--- config.mk ---
export PLATFORM = asap7
export DESIGN_NAME = serializer_tx
export DESIGN_NICKNAME = d
export VERILOG_FILES = /design/src/rtl/serializer_tx.sv
export SDC_FILE = /design/constraint.sdc
export NUM_CORES = 1
export LEC_CHECK = 0
export BUFFER_PORTS_ARGS = -buffer_cell BUFx2_ASAP7_75t_R
export CAP_MARGIN = 40
export CORE_MARGIN = 1
export CORE_UTILIZATION = 50
export CORNER = WC
export DETAILED_ROUTE_END_ITERATION = 8
export PLACE_DENSITY_LB_ADDON = 0.2
export SYNTH_ARGS = -nofsm -noshare
export SYNTH_HDL_FRONTEND = slang
export SYNTH_SLANG_ARGS = --single-unit
--- constraint.sdc ---
# times in ps, capacitances in fF
create_clock -name clock1M -period 350 [get_ports clock1M]
set_clock_uncertainty 5 [all_clocks]
set_input_delay 0 -clock clock1M [delete_from_list [all_inputs] [get_ports clock1M]]
set_output_delay 0 -clock clock1M [all_outputs]
set_load 10 [all_outputs]
--- src/rtl/serializer_tx.sv ---
// Bit-serial transmitter: a small byte FIFO feeding an MSB-first shifter that frames
// each bit as BIT_HOLD strobe-high cycles followed by BIT_GAP strobe-low cycles.
module serializer_tx #(
    parameter int unsigned WIDTH    = 8,
    parameter int unsigned DEPTH    = 4,
    parameter int unsigned BIT_HOLD = 10,
    parameter int unsigned BIT_GAP  = 10
) (
    input  logic                         clock1M,
    input  logic                         reset,
    input  logic [WIDTH-1:0]             data_in,
    input  logic                         enqueue_in,
    output logic                         ready_out,
    output logic                         data_out,
    output logic                         write_out,
    output logic                         busy_out,
    output logic [$clog2(DEPTH+1)-1:0]   count_out
);

    localparam int unsigned PTR_W     = (DEPTH > 1) ? $clog2(DEPTH) : 1;
    localparam int unsigned CNT_OUT_W = $clog2(DEPTH + 1);
    localparam int unsigned IDX_W     = (WIDTH > 1) ? $clog2(WIDTH) : 1;
    localparam int unsigned CNT_MAX   = (BIT_HOLD > BIT_GAP) ? BIT_HOLD : BIT_GAP;
    localparam int unsigned CNT_W     = (CNT_MAX > 1) ? $clog2(CNT_MAX) : 1;

    typedef enum logic [1:0] {
        ST_IDLE = 2'd0,
        ST_HOLD = 2'd1,
        ST_GAP  = 2'd2
    } state_e;

    logic [WIDTH-1:0]     mem_q [DEPTH];
    logic [PTR_W-1:0]     wr_ptr_q, wr_ptr_d;
    logic [PTR_W-1:0]     rd_ptr_q, rd_ptr_d;
    logic [CNT_OUT_W-1:0] count_q, count_d;

    state_e               state_q, state_d;
    logic [CNT_W-1:0]     cnt_q, cnt_d;
    logic [IDX_W-1:0]     idx_q, idx_d;
    logic [WIDTH-1:0]     shift_q, shift_d;
    logic                 data_q, data_d;
    logic                 write_q, write_d;
    logic                 busy_q, busy_d;

    logic                 push;
    logic                 pop;
    logic [WIDTH-1:0]     head_w;

    assign ready_out = (count_q < CNT_OUT_W'(DEPTH));
    assign push      = enqueue_in && ready_out;
    assign head_w    = mem_q[rd_ptr_q];

    assign data_out  = data_q;
    assign write_out = write_q;
    assign busy_out  = busy_q;
    assign count_out = count_q;

    // FIFO storage carries no reset; occupancy is tracked by the pointers and count.
    always_ff @(posedge clock1M) begin
        if (push) begin
            mem_q[wr_ptr_q] <= data_in;
        end
    end

    // Next-state logic for the bit sequencer and FIFO bookkeeping.
    always_comb begin
        state_d  = state_q;
        cnt_d    = cnt_q;
        idx_d    = idx_q;
        shift_d  = shift_q;
        data_d   = data_q;
        write_d  = write_q;
        pop      = 1'b0;

        unique case (state_q)
            ST_IDLE: begin
                data_d  = 1'b0;
                write_d = 1'b0;
                if (count_q != '0) begin
                    pop     = 1'b1;
                    shift_d = head_w;
                    idx_d   = IDX_W'(WIDTH - 1);
                    data_d  = head_w[WIDTH-1];
                    write_d = 1'b1;
                    cnt_d   = CNT_W'(BIT_HOLD - 1);
                    state_d = ST_HOLD;
                end
            end
            ST_HOLD: begin
                if (cnt_q == '0) begin
                    write_d = 1'b0;
                    cnt_d   = CNT_W'(BIT_GAP - 1);
                    state_d = ST_GAP;
                end else begin
                    cnt_d = cnt_q - CNT_W'(1);
                end
            end
            ST_GAP: begin
                if (cnt_q != '0) begin
                    cnt_d = cnt_q - CNT_W'(1);
                end else if (idx_q != '0) begin
                    idx_d   = idx_q - IDX_W'(1);
                    data_d  = shift_q[idx_d];
                    write_d = 1'b1;
                    cnt_d   = CNT_W'(BIT_HOLD - 1);
                    state_d = ST_HOLD;
                end else if (count_q != '0) begin
                    // Back-to-back word: reload straight into HOLD without an idle cycle.
                    pop     = 1'b1;
                    shift_d = head_w;
                    idx_d   = IDX_W'(WIDTH - 1);
                    data_d  = head_w[WIDTH-1];
                    write_d = 1'b1;
                    cnt_d   = CNT_W'(BIT_HOLD - 1);
                    state_d = ST_HOLD;
                end else begin
                    data_d  = 1'b0;
                    state_d = ST_IDLE;
                end
            end
            default: begin
                data_d  = 1'b0;
                write_d = 1'b0;
                state_d = ST_IDLE;
            end
        endcase

        busy_d = (state_d != ST_IDLE);

        wr_ptr_d = push ? (wr_ptr_q + PTR_W'(1)) : wr_ptr_q;
        rd_ptr_d = pop  ? (rd_ptr_q + PTR_W'(1)) : rd_ptr_q;

        unique case ({push, pop})
            2'b10:   count_d = count_q + CNT_OUT_W'(1);
            2'b01:   count_d = count_q - CNT_OUT_W'(1);
            default: count_d = count_q;
        endcase
    end

    // State and output registers.
    always_ff @(posedge clock1M or negedge reset) begin
        if (!reset) begin
            state_q  <= ST_IDLE;
            cnt_q    <= '0;
            idx_q    <= '0;
            shift_q  <= '0;
            data_q   <= 1'b0;
            write_q  <= 1'b0;
            busy_q   <= 1'b0;
            wr_ptr_q <= '0;
            rd_ptr_q <= '0;
            count_q  <= '0;
        end else begin
            state_q  <= state_d;
            cnt_q    <= cnt_d;
            idx_q    <= idx_d;
            shift_q  <= shift_d;
            data_q   <= data_d;
            write_q  <= write_d;
            busy_q   <= busy_d;
            wr_ptr_q <= wr_ptr_d;
            rd_ptr_q <= rd_ptr_d;
            count_q  <= count_d;
        end
    end

endmodule

* Word level (Yosys, flattened, before mapping)
Memories as Yosys holds them, arrays and structs flattened. Index checks and enable logic that the tools add are counted.
Operators by class: multiplexer cells 37, reduce and logical (&&, ||, !) cells 14, bitwise logic cells 1, magnitude comparators 2, $add $sub $neg 6, equal/unequal tests 8
Operators with widths (number):
- two-way mux 8 bit | 3
- two-way mux 4 bit | 4
- one-hot mux 8 bit (2 select lines) | 1
- two-way mux 1 bit | 15
- one-hot mux 3 bit (2 select lines) | 2
- one-hot mux 4 bit (3 select lines) | 1
- two-way mux 3 bit | 3
- nonzero test 3 bit | 3
- two-way mux 2 bit | 3
- != test 2 bit (second input constant) | 3
- one-hot mux 1 bit (3 select lines) | 2
- one-hot mux 2 bit (3 select lines) | 1
- AND reduction 3 bit | 2
- nonzero test 2 bit | 3
- subtractor 3 x 1 -> 3 bit (second input constant) | 2
- adder 2 x 1 -> 2 bit (second input constant) | 2
- equality test 2 x 1 -> 1 bit (second input constant) | 2
- equality test 2 bit (second input constant) | 2
- logical NOT 4 bit | 1
- less-than comparator 3 x 4 -> 1 bit (second input constant) | 1
- AND reduction 2 bit | 2
- nonzero test 4 bit | 1
- subtractor 4 x 1 -> 4 bit (second input constant) | 1
- adder 3 x 1 -> 3 bit (second input constant) | 1
- other kinds (7) | 7
Word-level totals: word-level logic and storage cells 79, memories 1, output and inout bits 7, bits in registers 27, memory bits (writable) 32, bits of input ports 11
Memory list:
- mem_q | words 4, width 8, rd ports 1, clocked after memory_dff 0, wr ports 1, RTL line 32 | logic [WIDTH-1:0] mem_q [DEPTH];

* Logic depth before layout (Yosys ltp)
Gate-level depths: netlist of the first run.
depth in word-level cells 7, depth in mapped cells 7, mapped depth without buffers 5

* Worst setup path after synthesis of the first run
No wires, ideal clock.
kind register to register, from reg count_q[2], in the netlist count_out[2], to reg count_q[1], in the netlist count_out[1], arrival 433.8 ps, period minus slack after synthesis 478.6 ps, stages on the path, launching flop included 6, setup time 39.8 ps, path slack -128.6 ps, path buffers 0, path through DFFASRHQNx1 NAND3x1 AND2x2 AND4x2 AO21x1 XNOR2x1
On the way: cells in the longest elaborated chain, start to end 7, elaborated cells between the ends (all ways) 11
Ends and longest elaborated chain:
- start: declaration | RTL line 35 | logic [CNT_OUT_W-1:0] count_q, count_d;
- start signal: assignment | RTL line 163 | count_q <= count_d;
- nonzero test 3 bit | RTL line 79, 107
- two-way mux 1 bit | RTL line 79, 107
- two-way mux 1 bit | RTL line 101 | end else if (idx_q != '0) begin
- two-way mux 1 bit | RTL line 99 | if (cnt_q != '0) begin
- one-hot mux 1 bit (2 select lines) | RTL line 75 | unique case (state_q)
- equality test 2 x 1 -> 1 bit or equality test 2 bit (tied branches) | RTL line 133 | unique case ({push, pop})
- one-hot mux 3 bit (2 select lines) or nonzero test 2 bit (tied branches)
Parallel ways exist; a longest one is shown, timed or not. A chain may end at the register's enable or synchronous reset.

* Final worst setup path of the first run
from reg rd_ptr_q[1], to reg shift_q[6]
On the way: cells in the longest elaborated chain, start to end 5
Ends and longest elaborated chain:
- start: declaration | RTL line 34 | logic [PTR_W-1:0] rd_ptr_q, rd_ptr_d;
- start signal: assignment | RTL line 162 | rd_ptr_q <= rd_ptr_d;
- memory read (4 x 8 bit) *
- two-way mux 8 bit * | RTL line 79, 107
- two-way mux 8 bit | RTL line 101
- two-way mux 8 bit | RTL line 99
- one-hot mux 8 bit (2 select lines) * | RTL line 75
- end signal: assignment | RTL line 157 | shift_q <= shift_d;
- end: declaration | RTL line 40 | logic [WIDTH-1:0] shift_q, shift_d;
Mark *: on every way between the ends. The rest lies on a longest branch, timed or not. The select of a mux whose other input is x is not followed.

==> key figures, run 1 <==
Run status
  • Status: finished, violations left
  • Violations in the final reports: setup timing

STA
  • Transition at the pin with the smallest max-transition slack: 174.6 ps
  • Highest attainable clock frequency: 2741 MHz
  • Number of setup violations in the final report: 9
  • Worst hold margin: 9.900 ps
  • Unrepaired setup endpoints after global routing: true
  • Number of endpoints with negative hold slack in the final report: 0
  • Remaining max-slew budget at the tightest pin: 45.45%
  • Count of final max-slew check failures: 0
  • Final WS setup: -14.85 ps
  • Share of the clock period used by the worst path after layout: 104.2%
  • Clock period minus final worst setup slack: 364.9 ps

Pwr
  • Peak ir drop on the vdd network: 2250 uV
  • PD cells: 8103 mW/mm^2
  • Static leakage power: 705.3 nW

Global route
  • Maximum number of pins on one net before global-route repair: 27
  • Global-route wire length before repair: 1.232 mm
  • Via count of the first global-routing pass: 2858
  • Total congestion overflow: 0
  • Global-route usage over all layers: 7.638%

Synth
  • Count of warnings emitted by yosys: 1
  • Top flip-flop cell by instance count after synthesis: DFFHQNx1_ASAP7_75t_R
  • Cell area after synthesis: 41.79 um^2
  • Fraction of synthesis flops using an asynchronous set or reset pin: 44.83%
  • Synthesized instance count: 299
  • Top post-synthesis cells by count: AO21x1_ASAP7_75t_R (52), DFFHQNx1_ASAP7_75t_R (32), NOR2x1_ASAP7_75t_R (31), DFFASRHQNx1_ASAP7_75t_R (26), AND2x2_ASAP7_75t_R (22)
  • Synth top area cells: DFFASRHQNx1_ASAP7_75t_R (24%), DFFHQNx1_ASAP7_75t_R (22%), AO21x1_ASAP7_75t_R (11%)
  • Share of the yosys chip area belonging to registers: 45.92%
  • Top cell type by total area after synthesis: DFFASRHQNx1_ASAP7_75t_R
  • FF+latch count, synth: 58
  • Syn avg cell area: 0.1398 um^2
  • Area fraction of the dominant cell type after synthesis: 23.59%
  • Number of different library cells in the post-synthesis netlist: 34
  • Most used standard cell by instance count after synthesis: AO21x1_ASAP7_75t_R

Clocking
  • CTS buffer count: 9
  • Maximum number of buffers from clock root to sink: 2
  • Clock-pin transition on the worst setup and hold timing paths: 50 ps
  • Insertion delay of the later-clocked pin in the worst-skew pair: 93 ps
  • Clk root buf: BUFx2_ASAP7_75t_R
  • Number of sinks on the clock net: 58
  • Level count of the clock H-tree: 3
  • TritonCTS clock tree: built

Worst setup path
  • Critical setup path kind: flip-flop to flip-flop
  • Critical Path Start: rd_ptr_q[1]
  • Crit Path Max Fanout: 6
  • Setup crit start kind: flip-flop
  • Arrival time at the worst endpoint: 422 ps
  • Launch point of the worst reg-to-reg path: rd_ptr_q[1]
  • Required time at the endpoint of the critical path: 407 ps
  • Endpoint class of the critical path: flip-flop

Floorplan
  • Cell row count: 33
  • Number of top-level pins: 18
  • Overall die area: 124.1 um^2
  • Initial core utilization: 51.69%
  • Area of the core region: 80.83 um^2
  • Horiz. Die Dim: 11.14 um
  • Die Y: 11.14 um

Placed design
  • Total cell area at the placement stage: 48.32 um^2
  • Input/output buffers: 17
  • Pre-CTS setup slack: -10.21 ps
  • Routability cong.: 0.5121
  • Final HPWL DP: 526.1 um

Finish
  • Fraction of final layout cells with drive strength greater than 1: 47.63%
  • Number of inserted diodes: 0
  • Final net count: 428
  • Total non-filler cell area in the finished layout: 54.09 um^2
  • Fraction of the core area covered by cells at the end of the flow: 66.92%
  • Area Growth Syn to Fin: 29.45%

Drt
  • First-pass iteration count of the detailed router: 3
  • 1st-iter DRT viols: 48
  • Avg Vias per Cell: 6.154
  • Wire length reported by the detailed router: 757 um
  • Number of remaining DRC errors: 0
  • Total number of vias: 3003
  • Antenna violation net count after detailed routing: 0
  • Wire per inst: 1.551 um

Worst hold path
  • Hold Startpoint: data_in[7]
  • Classification of the worst-slack hold path: primary input to flip-flop

Flow run
  • Max-cap check violation count: 0
==> critical path: stages, from the launching register on <==
cell and delay [ps]:
DFFASRHQNx1_ASAP7_75t_R 118, BUFx6f_ASAP7_75t_R 43, AND2x2_ASAP7_75t_R 31, AO21x1_ASAP7_75t_R 32, OR2x2_ASAP7_75t_R 34, OA211x2_ASAP7_75t_R 54
AOI21x1_ASAP7_75t_R 19
==> repair_timing <==
action,in CTS,in global routing
endpoints found under the hold margin,62,0
endpoints found under the setup margin,32,26
setup buffers,7,7
resized for setup,12,19
gates cloned,0,2
pin swaps,3,9
hold buffers,30,0
==> sequential cells by signal, indices dropped and copies added (netlist names) <==
register	count
write_out	1
cnt_q	4
rd_ptr_q	2
busy_out	1
shift_q	7
state_q	2
mem_q	32
wr_ptr_q	2
data_out	1
count_out	3
idx_q	3
==> kinds of logic after synthesis <==
| group | Yosys count | share of synthesized area [%] |
|---|---|---|
| compound gates | 100 | 24.32 |
| xor+xnor | 8 | 3.105 |
| fa+ha+maj | 1 | 0.3140 |
| buf+inv | 33 | 4.850 |
| flops | 58 | 45.92 |
| other cells | 1 | 0.1047 |
| simple gates | 98 | 21.39 |
==> final cells by class <==
| type | count | area (um^2) |
|---|---|---|
| tie cells | 26 | 1.137 |
| well taps | 66 | 1.925 |
| clock buffers | 13 | 1.079 |
| clock inverters | 3 | 0.1895 |
| repair buffers | 96 | 7.873 |
| fillers | 437 | 26.74 |
| inverters | 18 | 0.8602 |
| flip-flops and latches | 58 | 19.19 |
| multi-input cells | 208 | 21.84 |
==> per-layer routing <==
| metal | routed length, um | global-route usage [%] |
|---|---|---|
| M6 | 0 | 0 |
| M4 | 46 | 2.188 |
| M5 | 18 | 2.374 |
| M3 | 396 | 15.86 |
| M7 | 0 | 0 |
| M2 | 296 | 16.69 |
==> final timing paths <==
check	to	slack, ps	cells after the start
max reg2reg	shift_q[6]	-15	6
max	shift_q[6]	-15	6
min reg2reg	shift_q[3]	78	1
max in group asynchronous	data_out	268	5
min	mem_q[2][7]	10	5
min in group asynchronous	wr_ptr_q[0]	14	5
==> stage by stage <==
stage	instances	TNS, ps	power (mW)
global route	488	-240.7	0.4526
global placement	427	-39.14	0.3394
finish	488	-101.8	0.4383
floorplan	324	-3106	0.3221
detailed placement	427	-78.17	0.3412
CTS	480	-118.4	0.4342
==> report_power, final <==
group          total (mW)  switching (mW)  internal [mW]
combinational       0.118          0.0470         0.0702
clock              0.0918          0.0552         0.0366
sequential          0.229          0.0306          0.198
==> layout by cell type, fill, tap and decap left out, types with 12 or more instances in the layout <==
cell	netlist	routed
OA21x2_ASAP7_75t_R	16	16
DFFASRHQNx1_ASAP7_75t_R	26	26
NAND2x1_ASAP7_75t_R	18	12
TIEHIx1_ASAP7_75t_R	1	26
INVx1_ASAP7_75t_R	18	14
AO21x1_ASAP7_75t_R	52	52
DFFHQNx1_ASAP7_75t_R	32	32
AND2x2_ASAP7_75t_R	22	16
NOR2x1_ASAP7_75t_R	31	26
BUFx2_ASAP7_75t_R	9	86
No activity file was read; power rests on OpenSTA's default activity.
==> run 2: changes to the inputs <==
==> constraint.sdc (replaced) <==
# times in ps, capacitances in fF
create_clock -name clock1M -period 302 [get_ports clock1M]
set_clock_uncertainty 5 [all_clocks]
set_input_delay 0 -clock clock1M [delete_from_list [all_inputs] [get_ports clock1M]]
set_output_delay 0 -clock clock1M [all_outputs]
set_load 10 [all_outputs]
==> run 2 against run 1 <==
  * The run still ends with setup timing unresolved
  * Sequential power grew 16%
  * Largest power group unchanged
  * Core utilization grew 7.2 points
  * Maximum frequency shrank 1.1%
  * Critical endpoint is now shift_q[2]
==> key figures, run 2 (synthesized netlist as in run 1, its figures left out) <==
Run status
  • Status: finished, violations left
  • Violations in the final reports: setup timing

Drt
  • Total number of vias: 3268 (+8.8%)
  • 1st-iter DRT viols: 50 (+4.2%)
  • Wire per inst: 1.626 um (+4.8%)
  • Avg Vias per Cell: 6.178 (+0.39%)
  • Total length of routed M3 wires: 469 um (+18%)
  • Number of remaining DRC errors: 0 (unchanged)
  • Antenna violation net count after detailed routing: 0 (unchanged)
  • First-pass iteration count of the detailed router: 4 (+1)
  • M2 Wirelength: 314 um (+6.1%)
  • Wire length reported by the detailed router: 860 um (+14%)
  • M4 WL post-DR: 60 um (+30%)

STA
  • Unrepaired setup endpoints after global routing: true
  • Worst hold margin: 11.36 ps (+1.457 ps)
  • Number of setup violations in the final report: 61 (+52)
  • Final WS setup: -67.09 ps (-52.24 ps)
  • Number of endpoints with negative hold slack in the final report: 0 (unchanged)
  • Count of final max-slew check failures: 0 (unchanged)
  • Transition at the pin with the smallest max-transition slack: 179.2 ps (+4.627 ps)
  • Accumulated negative setup slack: -2233 ps (-2132 ps)
  • Highest attainable clock frequency: 2709 MHz (-1.1%)
  • Remaining max-slew budget at the tightest pin: 44.00% (-1.4 points)
  • Clock period minus final worst setup slack: 369.1 ps (+4.236 ps)
  • Share of the clock period used by the worst path after layout: 122.2% (+18 points)

Finish
  • Final net count: 469 (+9.6%)
  • Flip-flop count of the largest register after layout: 32 (unchanged)
  • Multi-input gate area: 22.86 um^2 (+4.7%)
  • Number of inserted diodes: 0 (unchanged)
  • Biggest registers after layout: mem_q (32), shift_q (7), cnt_q (4)
  • Number of inserted filler cells in the final layout: 377 (-14%)
  • Largest Register: mem_q
  • Fraction of final layout cells with drive strength greater than 1: 56.16% (+8.5 points)
  • Fraction of the core area covered by cells at the end of the flow: 74.08% (+7.2 points)
  • Area Growth Syn to Fin: 43.30%
  • Most frequent standard cell in the layout excluding fill and tap cells: BUFx2_ASAP7_75t_R
  • Most used cells in the layout excluding fill and tap cells: BUFx2_ASAP7_75t_R (102), AO21x1_ASAP7_75t_R (52), DFFHQNx1_ASAP7_75t_R (32)
  • Area of all sequential standard cells: 19.19 um^2 (unchanged)

Clocking
  • CTS buffer count: 9 (unchanged)
  • Maximum number of buffers from clock root to sink: 2 (unchanged)
  • Clk root buf: BUFx2_ASAP7_75t_R
  • TritonCTS clock tree: built
  • Clock-pin transition on the worst setup and hold timing paths: 50 ps (about the same)
  • Insertion delay of the later-clocked pin in the worst-skew pair: 92 ps (about the same)
  • Number of sinks on the clock net: 58 (unchanged)
  • Level count of the clock H-tree: 3 (unchanged)

Pwr
  • Static leakage power: 862.5 nW (+22%)
  • PD cells: 9736 mW/mm^2 (+20%)
  • Peak ir drop on the vdd network: 2748 uV (+22%)

Worst setup path
  • Endpoint class of the critical path: flip-flop
  • Capture point of the worst reg-to-reg path: shift_q[2]
  • Critical setup path kind: flip-flop to flip-flop
  • Launch point of the worst reg-to-reg path: rd_ptr_q[0]
  • Required time at the endpoint of the critical path: 356 ps (-51 ps)
  • Worst-case reg-to-reg path depth: 6 (unchanged)
  • Setup crit start kind: flip-flop
  • Worst R2R Setup Slack: -67 ps (-52 ps)
  • Arrival time at the worst endpoint: 423 ps (about the same)
  • Critical Path Start: rd_ptr_q[0]
  • Crit Path Max Fanout: 5 (-1)

Worst hold path
  • Cell count of the worst hold path: 5 (unchanged)
  • Hold Startpoint: data_in[7]
  • Classification of the worst-slack hold path: primary input to flip-flop
  • Worst min-delay path endpoint: mem_q[0][7]

Floorplan
  • Number of top-level pins: 18 (unchanged)
  • Die Y: 11.14 um (unchanged)
  • Overall die area: 124.1 um^2 (unchanged)
  • Area of the core region: 80.83 um^2 (unchanged)
  • Initial core utilization: 51.69% (unchanged)
  • Cell row count: 33 (unchanged)
  • Horiz. Die Dim: 11.14 um (unchanged)

Flow run
  • Max-cap check violation count: 0 (unchanged)

Placed design
  • Final HPWL DP: 528.6 um (+0.48%)
  • Input/output buffers: 17 (unchanged)
  • Routability cong.: 0.5202 (+1.6%)

Global route
  • Via count of the first global-routing pass: 3047 (+6.6%)
  • Total congestion overflow: 0 (unchanged)
  • Global-route wire length before repair: 1.377 mm (+12%)
  • Maximum number of pins on one net before global-route repair: 27 (unchanged)
  • Global-route usage over all layers: 8.630% (+0.99 points)
==> run 2: changes by cell type in the layout (fill, tap and decap cells not counted), sizes merged <==
cell,delta
INV,-3
BUF,+44
==> run 2: worst max path at each step <==
stage          slack (ps)           end  depth (start not counted)
2_1_floorplan        -164  count_out[1]                          5
3_3_place_gp          -51    shift_q[5]                          7
3_5_place_dp          -54    shift_q[5]                          7
4_1_cts               -60    shift_q[6]                          6
5_1_grt               -72    shift_q[2]                          6
6_report              -67    shift_q[2]                          6
==> run 2: per-stage QoR <==
| step | setup slack [ps] | power [mW] | instances | area (um^2) |
|---|---|---|---|---|
| 2_1_floorplan | -164.3 | 0.3733 | 324 | 44.35 |
| 3_3_place_gp | -51.09 | 0.4096 | 454 | 50.53 |
| 3_5_place_dp | -54.31 | 0.4112 | 454 | 50.53 |
| 4_1_cts | -60.23 | 0.5653 | 519 | 57.47 |
| 5_1_grt | -71.72 | 0.5998 | 529 | 59.88 |
| 6_report | -67.09 | 0.5830 | 529 | 59.88 |
==> run 2: critical path: stages (launching register included) <==
cell                     delay (ps)
DFFASRHQNx1_ASAP7_75t_R         114
BUFx6f_ASAP7_75t_R               42
AND2x2_ASAP7_75t_R               33
AO21x1_ASAP7_75t_R               35
OR2x2_ASAP7_75t_R                34
OA211x2_ASAP7_75t_R              55
AOI21x1_ASAP7_75t_R              21
==> run 2: area by class of cell <==
type	count	share of cell area (%)
Multi-Input combinational cell	208	38.18
Sequential cell	58	32.04
Timing Repair Buffer	137	20.19
Tap cell	66	3.214
Clock buffer	16	2.849
Tie cell	26	1.899
Inverter	18	1.631
==> run 2: what timing repair did <==
| action | 4_1_cts | 5_1_grt |
|---|---|---|
| hold buffers | 30 | 0 |
| gates resized for setup | 58 | 39 |
| pin swaps | 20 | 13 |
| hold endpoints to repair | 59 | 0 |
| cloned | 4 | 1 |
| endpoints found under the setup margin | 61 | 63 |
| setup buffers | 15 | 12 |
==> run 2: power by group <==
group	switching, mW	internal, mW	total [mW]
registers	0.0349	0.229	0.265
clock network	0.0624	0.0728	0.135
logic	0.0713	0.111	0.183
total	0.169	0.414	0.583
==> run 2: metal layers <==
layer,share of wire (%),vias up,global-route usage (%)
M1,-,1305,-
M2,37,1785,18.68
M3,55,157,18.74
M4,7.0,21,1.894
M5,1.9,0,2.374
M6,0,0,0
M7,0,-,0
==> run 3: changes to the inputs <==
--- a/constraint.sdc
+++ b/constraint.sdc
@@ -3,4 +3,4 @@
 set_clock_uncertainty 5 [all_clocks]
 set_input_delay 0 -clock clock1M [delete_from_list [all_inputs] [get_ports clock1M]]
 set_output_delay 0 -clock clock1M [all_outputs]
-set_load 10 [all_outputs]
+set_load 5 [all_outputs]
==> run 3 against run 2 <==
  * The flow still finishes with violations (setup timing)
  * Core utilization fell by 1.1 points
  * Clock power is 7% higher
  * Non-clock buffer count decreased by 2
  * Via count increased by 1.7%
  * Register-to-register slack improved by 6 ps
  * Final cell count shrank 0.38%
  * Combinational power fell by 8%
  * Die area unchanged
  * Critical path depth fell by 1
  * Power down 1.8%
==> key figures, run 3 (synthesized netlist as in run 1, its figures left out) <==
Run status
  • Status: finished, violations left
  • Violations in the final reports: setup timing

Placed design
  • Final HPWL DP: 526.9 um (-0.32%)
  • Placed Cells: 453 (-0.22%)
  • Pre-CTS setup slack: -49.53 ps (+4.772 ps)
  • Routability cong.: 0.5376 (+3.3%)
  • Input/output buffers: 17 (unchanged)
  • Total cell area at the placement stage: 50.52 um^2 (about the same)

Drt
  • 1st-iter DRT viols: 71 (+42%)
  • First-pass iteration count of the detailed router: 3 (-1)
  • Number of remaining DRC errors: 0 (unchanged)
  • Wire length reported by the detailed router: 876 um (+1.9%)
  • Total number of vias: 3322 (+1.7%)
  • Antenna violation net count after detailed routing: 0 (unchanged)
  • Avg Vias per Cell: 6.304 (+2.0%)
  • Wire per inst: 1.662 um (+2.2%)

Worst setup path
  • Kind of cell with the highest combined delay on the critical path: simple AND/OR/NAND/NOR gates
  • Endpoint class of the critical path: flip-flop
  • Critical-path top delay cell: DFFASRHQNx1_ASAP7_75t_R
  • Critical path cell sequence: AND4x2 -> AO21x2 -> AND4x2 -> AO21x1 -> XNOR2x1
  • Setup crit start kind: flip-flop
  • Critical setup path kind: flip-flop to flip-flop
  • Worst path buffer plus inverter count: 0 (-1)
  • Crit Path Max Fanout: 4 (-1)
  • Arrival time at the worst endpoint: 418 ps (-4 ps)
  • Required time at the endpoint of the critical path: 358 ps (+2 ps)
  • Most repeated library cell on the critical path: AND4x2_ASAP7_75t_R
  • Slowest stage delay, CP: 101 ps (-13 ps)

STA
  • Number of setup violations in the final report: 61 (unchanged)
  • Number of endpoints with negative hold slack in the final report: 0 (unchanged)
  • Share of the clock period used by the worst path after layout: 120.1% (-2.1 points)
  • Highest attainable clock frequency: 2757 MHz (+1.8%)
  • Transition at the pin with the smallest max-transition slack: 175.3 ps (-3.900 ps)
  • Final WS setup: -60.71 ps (+6.379 ps)
  • Worst hold margin: 11.94 ps (+0.5801 ps)
  • Count of final max-slew check failures: 0 (unchanged)
  • Clock period minus final worst setup slack: 362.7 ps (-6.379 ps)
  • Unrepaired setup endpoints after global routing: true
  • Remaining max-slew budget at the tightest pin: 45.22% (+1.2 points)
  • Accumulated negative setup slack: -2583 ps (-349.7 ps)

Floorplan
  • Die Y: 11.14 um (unchanged)
  • Cell row count: 33 (unchanged)
  • Area of the core region: 80.83 um^2 (unchanged)
  • Overall die area: 124.1 um^2 (unchanged)
  • Initial core utilization: 51.69% (unchanged)
  • Number of top-level pins: 18 (unchanged)
  • Horiz. Die Dim: 11.14 um (unchanged)

Finish
  • Biggest registers after layout: mem_q (32), shift_q (7), cnt_q (4)
  • Area Growth Syn to Fin: 41.10%
  • Flip-flop count of the largest register after layout: 32 (unchanged)
  • Multi-input gate area: 22.12 um^2 (-3.3%)
  • Largest Register: mem_q
  • Final net count: 467 (-0.43%)
  • Number of inserted diodes: 0 (unchanged)
  • Number of inserted filler cells in the final layout: 386 (+2.4%)
  • Most frequent standard cell in the layout excluding fill and tap cells: BUFx2_ASAP7_75t_R
  • Fraction of final layout cells with drive strength greater than 1: 54.88% (-1.3 points)
  • Fraction of the core area covered by cells at the end of the flow: 72.94% (-1.1 points)
  • Total non-filler cell area in the finished layout: 58.96 um^2 (-1.5%)
  • Most used cells in the layout excluding fill and tap cells: BUFx2_ASAP7_75t_R (104), AO21x1_ASAP7_75t_R (52), DFFHQNx1_ASAP7_75t_R (32)
  • Area of all sequential standard cells: 19.19 um^2 (unchanged)
  • Post-Layout Cell Count: 527 (-0.38%)

Clocking
  • CTS buffer count: 9 (unchanged)
  • Clk root buf: BUFx2_ASAP7_75t_R
  • Insertion delay of the later-clocked pin in the worst-skew pair: 92 ps (about the same)
  • Clock-pin transition on the worst setup and hold timing paths: 53 ps (+3 ps)
  • Number of sinks on the clock net: 58 (unchanged)
  • TritonCTS clock tree: built
  • Level count of the clock H-tree: 3 (unchanged)
  • Maximum number of buffers from clock root to sink: 2 (unchanged)

Global route
  • Total congestion overflow: 0 (unchanged)
  • Global-route wire length before repair: 1.397 mm (+1.5%)
  • Global-route usage over all layers: 8.677% (+0.047 points)
  • M2 layer usage reported by global route: 18.63% (-0.055 points)
  • M4 routing resource usage after global routing: 2.188% (+0.29 points)
  • M3 GRT Util: 18.94% (+0.20 points)
  • Via count of the first global-routing pass: 3144 (+3.2%)
  • Maximum number of pins on one net before global-route repair: 27 (unchanged)
  • Most used routing layer: M3

Flow run
  • Max-cap check violation count: 0 (unchanged)

Pwr
  • PD cells: 9707 mW/mm^2 (-0.30%)
  • Total Power: 0.5723 mW (-1.8%)
  • Static leakage power: 852.3 nW (-1.2%)
  • Peak ir drop on the vdd network: 2523 uV (-8.2%)

Worst hold path
  • Classification of the worst-slack hold path: primary input to flip-flop
==> run 3: area by class of cell <==
cell class / instances / area share (%)
Multi-Input combinational cell: 208 / 37.51
Sequential cell: 58 / 32.54
Timing Repair Buffer: 135 / 19.96
Tap cell: 66 / 3.264
Clock buffer: 14 / 2.794
Tie cell: 26 / 1.929
Inverter: 18 / 1.756
Clock inverter: 2 / 0.2473
==> run 3: metal layers <==
metal | up-vias | wire [um]
M7 | - | 0
M6 | 0 | 0
M5 | 0 | 19
M4 | 24 | 59
M3 | 153 | 473
M2 | 1843 | 323
M1 | 1302 | -
==> run 3: power by group <==
part	internal (mW)	total [mW]	switching, mW
combinational	0.104	0.169	0.0636
clock	0.0763	0.144	0.0675
sequential	0.229	0.260	0.0305
total	0.410	0.572	0.162
==> run 3: worst paths after layout <==
check	startpoint	endpoint	slack (ps)	cells past startpoint
setup / recovery	cnt_q[0]	count_out[1]	-61	5
min in group asynchronous	reset	count_out[2]	20	5
setup reg to reg	cnt_q[0]	count_out[1]	-61	5
max in group asynchronous	reset	state_q[1]	218	5
hold reg to reg	shift_q[1]	shift_q[1]	77	1
hold / removal	data_in[4]	mem_q[2][4]	12	5
==> run 3: worst register-to-register path: stages (launching register included) <==
cell	delay [ps]
DFFASRHQNx1_ASAP7_75t_R	101
AND4x2_ASAP7_75t_R	57
AO21x2_ASAP7_75t_R	47
AND4x2_ASAP7_75t_R	55
AO21x1_ASAP7_75t_R	32
XNOR2x1_ASAP7_75t_R	34
==> run 3: what timing repair did <==
action                                  CTS  global route
setup buffers                            19             7
hold buffers                             30             0
pin swaps                                19            11
resized for setup                        63            21
hold endpoints to repair                 59             0
cloned                                    3             1
endpoints found under the setup margin   61            62
